**config.mk**
```make
export PLATFORM = asap7
export DESIGN_NAME = axi_read_burst_engine
export DESIGN_NICKNAME = d
export VERILOG_FILES = /design/src/rtl/axi_read_burst_engine.sv
export SDC_FILE = /design/constraint.sdc
export NUM_CORES = 1
export LEC_CHECK = 0
export BUFFER_PORTS_ARGS = -buffer_cell BUFx2_ASAP7_75t_R
export CAP_MARGIN = 10
export CORE_AREA = 0.8 0.8 16.8 12.2
export CORNER = TC
export DETAILED_ROUTE_END_ITERATION = 7
export DIE_AREA = 0 0 17.6 13
export PLACE_DENSITY = 0.74
export RECOVER_POWER = 50
export SYNTH_ARGS = -nofsm -noshare
export SYNTH_HDL_FRONTEND = slang
export SYNTH_SLANG_ARGS = --single-unit
```
**constraint.sdc**
```tcl
# times in ps, capacitances in fF
create_clock -name clk -period 314 [get_ports clk]
set_clock_uncertainty 10 [all_clocks]
set_input_delay 15.7 -clock clk [delete_from_list [all_inputs] [get_ports clk]]
set_output_delay 15.7 -clock clk [all_outputs]
set_load 2 [all_outputs]
```
**src/rtl/axi_read_burst_engine.sv**
```systemverilog
// AXI4 read burst engine: one request is split into bursts by an external transfer controller, and the read data is streamed out.
// Optional: define AXI_READ_BURST_ENGINE_ERR_CHECK_EN to add a sticky error output for RRESP/RLAST faults.
module axi_read_burst_engine #(
    parameter int AXI_ADDR_W = 32,
    parameter int AXI_DATA_W = 32,
    parameter int LEN_W      = 32
) (
    input  logic                  clk,
    input  logic                  rst,
    input  logic                  req_valid,
    output logic                  req_ready,
    input  logic [AXI_ADDR_W-1:0] req_addr,
    input  logic [LEN_W-1:0]      req_len,
    output logic [AXI_ADDR_W-1:0] ctrl_address,
    output logic [LEN_W-1:0]      ctrl_length,
    output logic                  ctrl_transfer_start,
    output logic                  ctrl_burst_start,
    input  logic [AXI_ADDR_W-1:0] ctrl_axaddr,
    input  logic [7:0]            ctrl_axlen,
    input  logic                  ctrl_last_transfer,
    output logic [AXI_ADDR_W-1:0] m_araddr,
    output logic [7:0]            m_arlen,
    output logic [2:0]            m_arsize,
    output logic [1:0]            m_arburst,
    output logic                  m_arvalid,
    input  logic                  m_arready,
    input  logic [AXI_DATA_W-1:0] m_rdata,
    input  logic [1:0]            m_rresp,
    input  logic                  m_rlast,
    input  logic                  m_rvalid,
    output logic                  m_rready,
    output logic [AXI_DATA_W-1:0] out_data,
    output logic                  out_valid,
    input  logic                  out_ready,
    output logic                  out_last,
`ifdef AXI_READ_BURST_ENGINE_ERR_CHECK_EN
    output logic                  error,
`endif
    output logic                  done,
    output logic                  busy
);

    localparam logic [2:0] IDLE  = 3'd0;
    localparam logic [2:0] START = 3'd1;
    localparam logic [2:0] ADDR  = 3'd2;
    localparam logic [2:0] DATA  = 3'd3;
    localparam logic [2:0] DONE  = 3'd4;

    localparam logic [2:0] ARSIZE = 3'($clog2(AXI_DATA_W / 8));

    logic [2:0] state;
    logic [7:0] beat_cnt;
    logic [7:0] beat_target;
    logic       last_burst;
    logic       req_fire;
    logic       ar_fire;
    logic       beat;
    logic       final_beat_of_burst;

    assign req_fire            = req_valid && (state == IDLE);
    assign ar_fire             = (state == ADDR) && m_arready;
    assign beat                = (state == DATA) && m_rvalid && out_ready;
    assign final_beat_of_burst = (beat_cnt == beat_target);

    always_ff @(posedge clk or posedge rst) begin
        if (rst) begin
            state        <= IDLE;
            ctrl_address <= '0;
            ctrl_length  <= '0;
            beat_cnt     <= '0;
            beat_target  <= '0;
            last_burst   <= 1'b0;
        end else begin
            case (state)
                IDLE: begin
                    if (req_fire) begin
                        if (req_len != '0) begin
                            ctrl_address <= req_addr;
                            ctrl_length  <= req_len;
                            state        <= START;
                        end else begin
                            state <= DONE;
                        end
                    end
                end
                START: state <= ADDR;
                ADDR: begin
                    if (m_arready) begin
                        beat_target <= ctrl_axlen;
                        last_burst  <= ctrl_last_transfer;
                        beat_cnt    <= '0;
                        state       <= DATA;
                    end
                end
                DATA: begin
                    // Burst length comes from the latched ARLEN; RLAST is never consulted here.
                    if (beat) begin
                        beat_cnt <= beat_cnt + 8'd1;
                        if (final_beat_of_burst) begin
                            state <= last_burst ? DONE : ADDR;
                        end
                    end
                end
                DONE:    state <= IDLE;
                default: state <= IDLE;
            endcase
        end
    end

    assign req_ready           = (state == IDLE);
    assign ctrl_transfer_start = (state == START);
    assign ctrl_burst_start    = ar_fire;
    assign m_arvalid           = (state == ADDR);
    assign m_araddr            = ctrl_axaddr;
    assign m_arlen             = ctrl_axlen;
    assign m_arsize            = ARSIZE;
    assign m_arburst           = 2'b01;
    assign m_rready            = (state == DATA) && out_ready;
    assign out_valid           = (state == DATA) && m_rvalid;
    assign out_data            = m_rdata;
    assign out_last            = (state == DATA) && last_burst && final_beat_of_burst;
    assign done                = (state == DONE);
    assign busy                = (state != IDLE);

`ifdef AXI_READ_BURST_ENGINE_ERR_CHECK_EN
    always_ff @(posedge clk or posedge rst) begin
        if (rst) begin
            error <= 1'b0;
        end else if (req_fire) begin
            error <= 1'b0;
        end else if (beat && ((m_rresp != 2'b00) || (m_rlast != final_beat_of_burst))) begin
            error <= 1'b1;
        end
    end
`else
    logic unused_resp;
    assign unused_resp = ^{m_rresp, m_rlast};
`endif

endmodule

```
==> results.md, run 1 <==
- Status: finished clean
- Final Total Pwr: about 1.5 mW
- FFs w/ async S/R, synth: between 90% and 100%
- Max cap viols: 0
- Period utilization: 96.4%
- Syn Std Cell Area: about 70 um2
- Mapped Cells: about 550
- Starting density of the core: between 30% and 40%
- Die W: between 15 and 20 um
- Crit. End Element: output pin
- FMAX: ~3300 MHz
- Number of inserted diodes: 0
- Clock transition at path regs: ~26 ps
- Num Clock Sinks: between 80 and 90
- Core Rows: 42
- Die area: approximately 230 um2
- CTS tree: built
- Drt total wl: roughly 1.8 mm
- Vias per cell: just over 6
- R2R Path Start: state[0]$_DFFE_PP0P_
- Via count: between 6000 and 7000
- Top cells by area, synth: DFFASRHQNx1 (45%), AOI21x1 (11%), BUFx2 (10%)
- # port buffers: 159
- Syn. warnings: 1
- Hold Crit Class: in -> reg
- Core Area: about 180 um2
- ANT nets after route: 0
- Yosys top cell area share: approximately 45%
- Clock root cell: BUFx4
- Count leader, synth: INVx1
- HP Start: out_ready
- Ys flop type: DFFASRHQNx1
- Final core occ: a little over half
- RSZ-0062 raised after global routing: no
- PwrDens: approximately 16000 nW/um2
- Wire length per cell: ~1.8 um
- CP max FO: 5
- Placer Congestion: 0.528
- Top cell type by total area after synthesis: DFFASRHQNx1
- CP arrival: around 280 ps
- Seq/Total Area, Yosys: between 40 and 50%
- Path type of the worst setup path: reg -> out
- Post-route DRC: 0
- Final setup fails: 0
- CTS Buffer Depth: 2
- Worst EP required: 288 ps
- Setup TNS: 0 ps
- GR Overflow Total: 0
- HPWL Detailed: between 1 and 1.5 mm
- DP Cell Count: 789
- H-tree depth: 3
- Pin count of the biggest net entering global routing: 57
- Clock Latency Late Sink: 65 ps
- Mean post-synth cell area: 0.127 um2
- Fillers: just over 900
- LEAKAGE: 72.3 nW
- Fin cells: ~980
- Area Growth Syn to Fin: 37.0%
- Vias in the first global route: a little under 6000
- Layout cell share with drive strength beyond 1: around 45%
- Crit path from: beat_cnt[5]$_DFFE_PP0P_
- Transition time of the tightest slew-check pin: between 150 and 200 ps
- Total GRT Usage: between 9 and 10%
- Chip Height: 13 um
- Post-layout minimum cycle time: 303 ps
- Slew Limit Headroom: 43.3%
- IO Pins: ~300
- Peak VDD IR: 7.27 mV
- Crit path launch type: register
- Most frequent cells after synthesis: INVx1 (138), BUFx2 (99), DFFASRHQNx1 (84)
- Global-route wire length before repair: around 2.8 mm
- Final Slew Violations: 0
- Cell variety after synth: 25
- Final Hold Fails: 0
- Fin nets: 1036
- Initial DRT Pass Iterations: 4
- Num CTS Buffers: 9
- Initial DRC count: 90
- Seq cells post-synth: 84
[routing by layer]
| layer | track usage, % | vias up | wire, um |
|---|---|---|---|
| M1 | - | 2268 | - |
| M2 | 21.5 | 3131 | 634 |
| M3 | 19.2 | 440 | 828 |
| M4 | 3.84 | 148 | 228 |
| M5 | 2.23 | 60 | 78 |
| M6 | 1.45 | 0 | 24 |
| M7 | 0 | - | 0 |
[path summary, 6_finish.rpt]
path	end	cells after the start	slack (ps)
max in group asynchronous	ctrl_length[21]$_DFFE_PP0P_	6	188
setup reg to reg	beat_cnt[3]$_DFFE_PP0P_	6	31
hold reg to reg	ctrl_address[23]$_DFFE_PP0P_	1	46
min in group asynchronous	ctrl_address[12]$_DFFE_PP0P_	6	39
setup / recovery	out_last	4	11
hold / removal	state[2]$_DFFE_PP0P_	5	3
[stage by stage]
stage / setup slack, ps / instance area [um2] / hold slack [ps]
finish: 11.3 / 95.9 / 3.12
global route: 0.135 / 95.9 / 2.66
CTS: 2.40 / 95.5 / -6.80
detailed placement: 9.48 / 81.4 / 21.4
global placement: 11.7 / 81.4 / 21.4
floorplan: 33.1 / 73.8 / 16.4
[kinds of logic after synthesis]
kind of cell,share of synthesized area (%)
flops,45.5
other cells,0.125
xor+xnor,2.75
buf+inv,20.6
compound gates,13.9
simple gates,17.2
[worst max-delay path, cell delays in order (launching register included)]
cell	delay [ps]
DFFASRHQNx1	82
XNOR2x2	38
AND4x1	35
AND4x1	33
BUFx2	23
[layout make-up]
class / instances / area [um2] / area share [%]
clock buffer: 11 / 1.17 / 1.22
timing repair buffer: 351 / 26.4 / 27.5
multi-input combinational: 217 / 23.7 / 24.7
tap: 84 / 2.45 / 2.55
clock inverter: 5 / 0.437 / 0.456
tie: 89 / 3.89 / 4.06
inverter: 138 / 6.07 / 6.32
sequential: 84 / 31.8 / 33.2
[cell usage in the layout (no fill, tap or decap), drive strengths merged]
master and count:
OAI21 4, TIELO 3, AND2 6, AND4 68
OR2 2, INV 143, NOR2 2, NAND3 1
AOI21 64, OR3 4, DFFASRHQN 84, OA21 10
TIEHI 86, BUF 362, NAND2 15, AO21 3
OR5 8, OA211 2, AOI22 2, XNOR2 9
XOR2 3, AND3 8, OR4 6
[flip-flops by register name (all words and copies together) (netlist names)]
register / flops
beat_target: 8
ctrl_length: 32
beat_cnt: 8
state: 3
ctrl_address: 32
last_burst: 1
[power by group]
part	switching [mW]	total, mW	internal, mW	leakage [nW]
logic	0.327	0.691	0.364	54.3
clock network	0.115	0.188	0.0733	1.89
registers	0.123	0.661	0.538	16.1
total	0.564	1.54	0.975	72.3
[repair_timing]
item,CTS,global route
gates resized for setup,2,5
endpoints found under the setup margin,4,4
hold buffers,164,1
setup buffers,5,4
hold endpoints to repair,104,2
No activity file was read; power rests on OpenSTA's default activity.
==> run 2: changes to the inputs <==
Settings changed: MAX_ROUTING_LAYER set to M5.
==> run 2 against run 1 <==
  * The run now ends with slew limit unresolved
  * Worst hold slack worse by 1.6 ps
  * First-iteration DRC count increased by 1.1%
  * Global-route usage rose by 2.4 points
  * Register-to-register slack worse by 2 ps
  * Largest power group unchanged
  * Sequential cell count is the same
  * Final cell count down 0.20%
  * Clock-buffer cell count did not move
==> results.md, run 2 (same netlist as run 1, synthesis figures left out) <==
- Clock Latency Late Sink: 66 ps (about the same)
- Register-to-register setup slack: 29 ps (-2 ps)
- Drt total wl: 1.74 mm (-3.3%)
- Most frequent cells in the layout: BUFx2 (322), INVx1 (135), TIEHIx1 (86), DFFASRHQNx1 (84), AND4x1 (68)
- Max cap viols: 0 (unchanged)
- H-tree depth: 3 (unchanged)
- PwrDens: 16200 nW/um2 (+0.89%)
- Starting density of the core: 38.6% (unchanged)
- R2r worst-path depth: 6 (unchanged)
- Path type of the worst setup path: reg -> out
- Via count: 6049 (+0.033%)
- Core Rows: 42 (unchanged)
- Fillers: 906 (-2.6%)
- Final Hold Fails: 0 (unchanged)
- CTS Buffer Depth: 2 (unchanged)
- HPWL Detailed: 1.13 mm (-1.8%)
- ANT nets after route: 0 (unchanged)
- GR Overflow Total: 0 (unchanged)
- Transition time of the tightest slew-check pin: 394 ps (+213 ps)
- # port buffers: 159 (unchanged)
- Die W: 17.6 um (unchanged)
- IO Pins: 296 (unchanged)
- CTS tree: built
- Setup ws final: 8.76 ps (-2.50 ps)
- CP max FO: 5 (unchanged)
- Number of inserted diodes: 0 (unchanged)
- Initial DRC count: 91 (+1.1%)
- R2r endpoint: beat_cnt[3]$_DFFE_PP0P_
- Failing checks: slew limit
- M3 WL: 783 um (-5.4%)
- M2 WL: 613 um (-3.3%)
- Core Area: 181 um2 (unchanged)
- Initial DRT Pass Iterations: 4 (unchanged)
- Clock root cell: BUFx4
- R2R Path Start: state[0]$_DFFE_PP0P_
- Routed wl M4: 255 um (+12%)
- Crit path launch type: register
- CP arrival: 280 ps (+3 ps)
- Placer Congestion: 0.590 (+12%)
- Commonest non-fill, non-tap cell in the layout: BUFx2
- Fin nets: 1034 (-0.19%)
- Slew Limit Headroom: -23.2% (-67 points)
- Top Registers: ctrl_address (32), ctrl_length (32)
- Num CTS Buffers: 9 (unchanged)
- Crit. End Element: output pin
- Area Growth Syn to Fin: 37.2%
- Vias per cell: 6.19 (+0.24%)
- Worst EP required: 288 ps (about the same)
- Pin count of the biggest net entering global routing: 85 (+49%)
- Final Total Pwr: 1.56 mW (+0.99%)
- Hold Crit Class: in -> reg
- Crit path from: beat_cnt[5]$_DFFE_PP0P_
- Vias in the first global route: 5684 (-2.1%)
- Die area: 229 um2 (unchanged)
- Final setup fails: 0 (unchanged)
- Global-route wire length before repair: 2.71 mm (-3.9%)
- Period utilization: 97.2% (+0.80 points)
- Chip Height: 13 um (unchanged)
- Final Slew Violations: 85 (+85)
- Post-layout minimum cycle time: 305 ps (+2.50 ps)
- Status: finished, violations left
- LEAKAGE: 72.7 nW (+0.56%)
- FMAX: 3280 MHz (-0.82%)
- Peak VDD IR: 6.37 mV (-12%)
- Layout cell share with drive strength beyond 1: 45.1% (about the same)
- Wire length per cell: 1.78 um (-3.1%)
- Clock transition at path regs: 29 ps (+3 ps)
- Post-route DRC: 0 (unchanged)
- RSZ-0062 raised after global routing: yes
- Total GRT Usage: 12.1% (+2.4 points)
- Post-Place Setup Slack: 9.73 ps (+0.256 ps)
- Critical Path Sink: out_last
- Num Clock Sinks: 84 (unchanged)
==> run 2: cell count changes in the layout (fill, tap and decap cells not counted), sizes merged <==
| cell | previous run | this run |
|---|---|---|
| BUF | 362 | 360 |
==> run 2: power by group <==
| part | internal, mW | leakage (nW) | total, mW | switching [mW] |
|---|---|---|---|---|
| logic | 0.365 | 54.4 | 0.690 | 0.325 |
| clock network | 0.0852 | 2.26 | 0.205 | 0.120 |
| registers | 0.539 | 16.1 | 0.660 | 0.121 |
| total | 0.989 | 72.7 | 1.56 | 0.566 |
==> run 2: through the flow <==
step                      cell area (um2)  util, %  std cells  hold slack [ps]  TNS [ps]
final                                96.0     53.0        977             1.52         0
after global routing                 96.0     53.0        977            0.173     -1.73
after CTS                            95.4     52.6        969          0.00250         0
after detailed placement             81.3     44.9        788             21.4         0
after global placement               81.3     44.9        788             21.4         0
after floorplan                      73.8        -        638             16.4         0
==> run 2: final cells by class <==
| class | count | area (um2) | share of cell area, % |
|---|---|---|---|
| inverter | 138 | 6.08 | 6.33 |
| clock inverter | 5 | 0.510 | 0.531 |
| clock buffer | 11 | 1.30 | 1.35 |
| sequential | 84 | 31.8 | 33.2 |
| timing repair buffer | 349 | 26.2 | 27.3 |
| tap | 84 | 2.45 | 2.55 |
| tie | 89 | 3.89 | 4.05 |
| multi-input combinational | 217 | 23.7 | 24.7 |
==> run 2: timing repair <==
item | in CTS | in global routing
cloned | 0 | 0
gates resized for setup | 7 | 0
hold endpoints to repair | 164 | 1
setup endpoints to repair | 4 | 4
hold buffers | 161 | 1
setup buffers | 4 | 7
pin swaps | 1 | 0
==> run 2: worst min path at each step <==
stage	start	end	slack [ps]	cells past startpoint
floorplan	ctrl_axlen[0]	beat_target[0]$_DFFE_PP0P_	16	1
global placement	ctrl_axaddr[0]	m_araddr[0]	21	0
detailed placement	ctrl_axaddr[0]	m_araddr[0]	21	0
CTS	m_arready	beat_cnt[7]$_DFFE_PP0P_	0.002	6
global route	m_arready	beat_cnt[7]$_DFFE_PP0P_	0.2	6
finish	m_arready	beat_cnt[7]$_DFFE_PP0P_	2	6
==> run 2: worst max-delay path, cell delays in order, from the launching register on <==
cell and delay, ps:
DFFASRHQNx1 83, XNOR2x2 38, AND4x1 34, AND4x1 33, BUFx2 23
==> run 2: metal layers <==
| metal | part of all wire, % | vias up | global-route usage, % |
|---|---|---|---|
| M1 | - | 2264 | - |
| M2 | 35 | 3119 | 21.4 |
| M3 | 45 | 457 | 17.5 |
| M4 | 15 | 209 | 4.34 |
| M5 | 4.7 | 0 | 2.52 |
| M6 | 0 | 0 | - |
| M7 | 0 | - | - |
==> run 3: changes to the inputs <==
==> constraint.sdc (replaced) <==
# times in ps, capacitances in fF
create_clock -name clk -period 314 [get_ports clk]
set_clock_uncertainty 10 [all_clocks]
set_input_delay 0 -clock clk [delete_from_list [all_inputs] [get_ports clk]]
set_output_delay 0 -clock clk [all_outputs]
set_load 2 [all_outputs]
==> run 3 against run 2 <==
  * The flow still finishes with violations (slew limit)
  * Die area is the same
  * Cell area rose by 9.3%
  * Critical endpoint is now busy
  * Highest routed layer unchanged
  * Maximum frequency rose by 1.9%
  * First-iteration DRC count is 5.5% higher
  * Worst setup slack gained 5.7 ps
  * Sequential power up 1%
==> results.md, run 3 (same netlist as run 1, synthesis figures left out) <==
- DP Cell Count: 789 (+0.13%)
- Worst path buffer plus inverter count: 3 (+2)
- Fin nets: 1159 (+12%)
- Period utilization: 95.4% (-1.8 points)
- Total GRT Usage: 11.7% (-0.36 points)
- IO Pins: 296 (unchanged)
- CP arrival: 290 ps (+10 ps)
- Status: finished, violations left
- Layout cell share with drive strength beyond 1: 51.5% (+6.4 points)
- LEAKAGE: 80.1 nW (+10%)
- Fillers: 883 (-2.5%)
- Path type of the worst setup path: reg -> out
- Slew Limit Headroom: -25.1% (-1.9 points)
- Worst EP required: 304 ps (+16 ps)
- Peak VDD IR: 7.68 mV (+21%)
- Sequential cell area: 31.8 um2 (unchanged)
- Number of inserted diodes: 0 (unchanged)
- Post-layout minimum cycle time: 300 ps (-5.69 ps)
- Most frequent cells in the layout: BUFx2 (453), INVx1 (137), TIEHIx1 (86), DFFASRHQNx1 (84), AND4x1 (68)
- Commonest non-fill, non-tap cell in the layout: BUFx2
- Initial DRT Pass Iterations: 3 (-1)
- Num Clock Sinks: 84 (unchanged)
- Final Slew Violations: 85 (unchanged)
- GR Overflow Total: 0 (unchanged)
- Fin cells: 1101 (+13%)
- Via count: 6760 (+12%)
- Final instance area: 105 um2 (+9.3%)
- Final core occ: 57.9% (+4.9 points)
- Global-route wire length before repair: 2.64 mm (-2.8%)
- Placer Congestion: 0.569 (-3.7%)
- H-tree depth: 3 (unchanged)
- Max Used Layer: M5
- CTS tree: built
- Dpl cell area: 81.4 um2 (+0.11%)
- M3 WL: 930 um (+19%)
- Final Hold Fails: 0 (unchanged)
- Clock transition at path regs: 27 ps (-2 ps)
- Core Rows: 42 (unchanged)
- Wire length per cell: 1.82 um (+2.5%)
- Clock root cell: BUFx4
- Setup ws final: 14.5 ps (+5.69 ps)
- Die W: 17.6 um (unchanged)
- CTS Buffer Depth: 2 (unchanged)
- Register-to-register setup slack: 28 ps (about the same)
- PwrDens: 15000 nW/um2 (-7.2%)
- Clock Latency Late Sink: 65 ps (about the same)
- Hold Crit Class: in -> reg
- Top delay family on crit path: flip-flops
- Chip Height: 13 um (unchanged)
- Post-Place Setup Slack: 22.1 ps (+12.4 ps)
- Crit path cell chain: AND3x1 -> BUFx3 -> INVx1 -> BUFx2
- Transition time of the tightest slew-check pin: 400 ps (+6.12 ps)
- Routed wl M4: 264 um (+3.5%)
- ANT nets after route: 0 (unchanged)
- # port buffers: 159 (unchanged)
- Area Growth Syn to Fin: 49.9%
- Crit. End Element: output pin
- Crit path launch type: register
- FMAX: 3340 MHz (+1.9%)
- Vias in the first global route: 5575 (-1.9%)
- Starting density of the core: 38.6% (unchanged)
- Pin count of the biggest net entering global routing: 85 (unchanged)
- Final setup fails: 0 (unchanged)
- Max stage delay cell, worst path: DFFASRHQNx1
- Final Total Pwr: 1.58 mW (+1.4%)
- Failing checks: slew limit
- Peak per-stage delay on the critical path: 84 ps (about the same)
- Post-route DRC: 0 (unchanged)
- Die area: 229 um2 (unchanged)
- Num CTS Buffers: 9 (unchanged)
- HPWL Detailed: 1.13 mm (-0.56%)
- Vias per cell: 6.14 (-0.83%)
- M2 WL: 662 um (+8.0%)
- Initial DRC count: 96 (+5.5%)
- Drt total wl: 2.00 mm (+16%)
- CP max FO: 10 (+5)
- Max cap viols: 0 (unchanged)
- Top Registers: ctrl_address (32), ctrl_length (32)
- Area of the multi-input gates: 23.7 um2 (about the same)
- Core Area: 181 um2 (unchanged)
==> run 3: layout make-up <==
class	instances	share of cell area (%)
sequential	84	30.3
inverter	138	5.76
clock inverter	4	0.556
tap	84	2.33
timing repair buffer	474	33.5
tie	89	3.71
clock buffer	11	1.24
multi-input combinational	217	22.6
==> run 3: report_power, final <==
part / total [mW] / switching (mW) / internal (mW)
Combinational: 0.713 / 0.336 / 0.377
Clock: 0.196 / 0.113 / 0.0828
Sequential: 0.668 / 0.129 / 0.539
Total: 1.58 / 0.578 / 0.999
==> run 3: final timing paths <==
path	startpoint	endpoint	depth (start not counted)
setup / recovery	state[2]$_DFFE_PP0P_	busy	4
hold / removal	req_len[9]	ctrl_length[9]$_DFFE_PP0P_	6
setup reg to reg	state[0]$_DFFE_PP0P_	beat_cnt[3]$_DFFE_PP0P_	6
hold reg to reg	ctrl_address[0]$_DFFE_PP0P_	ctrl_address[0]$_DFFE_PP0P_	1
max in group asynchronous	rst	ctrl_length[30]$_DFFE_PP0P_	6
min in group asynchronous	rst	ctrl_address[26]$_DFFE_PP0P_	6
==> run 3: worst reg2reg max path: stages (launching register included) <==
cell         delay, ps
DFFASRHQNx1         78
BUFx3               28
NAND2x1             10
OA21x2              22
OR5x1               62
XOR2x2              41
AND2x2              19
==> run 3: timing repair <==
| action | in CTS | in global routing |
|---|---|---|
| endpoints found under the hold margin | 231 | 103 |
| setup buffers | 0 | 4 |
| gates resized for setup | 0 | 1 |
| hold buffers | 163 | 130 |
| setup endpoints to repair | 0 | 2 |
==> run 3: through the flow <==
step	hold WS (ps)	setup TNS [ps]
final	1.35	0
after global routing	-0.00511	-0.551
after CTS	-35.5	0
after detailed placement	-9.95	0
after global placement	-9.95	0
after floorplan	0.673	0
==> run 3: metal layers <==
metal  vias up  track usage (%)
M2        3452             21.7
M3         598             16.3
M1        2513                -
M5           0             1.99
M7           -                -
M4         197             4.59
M6           0                -
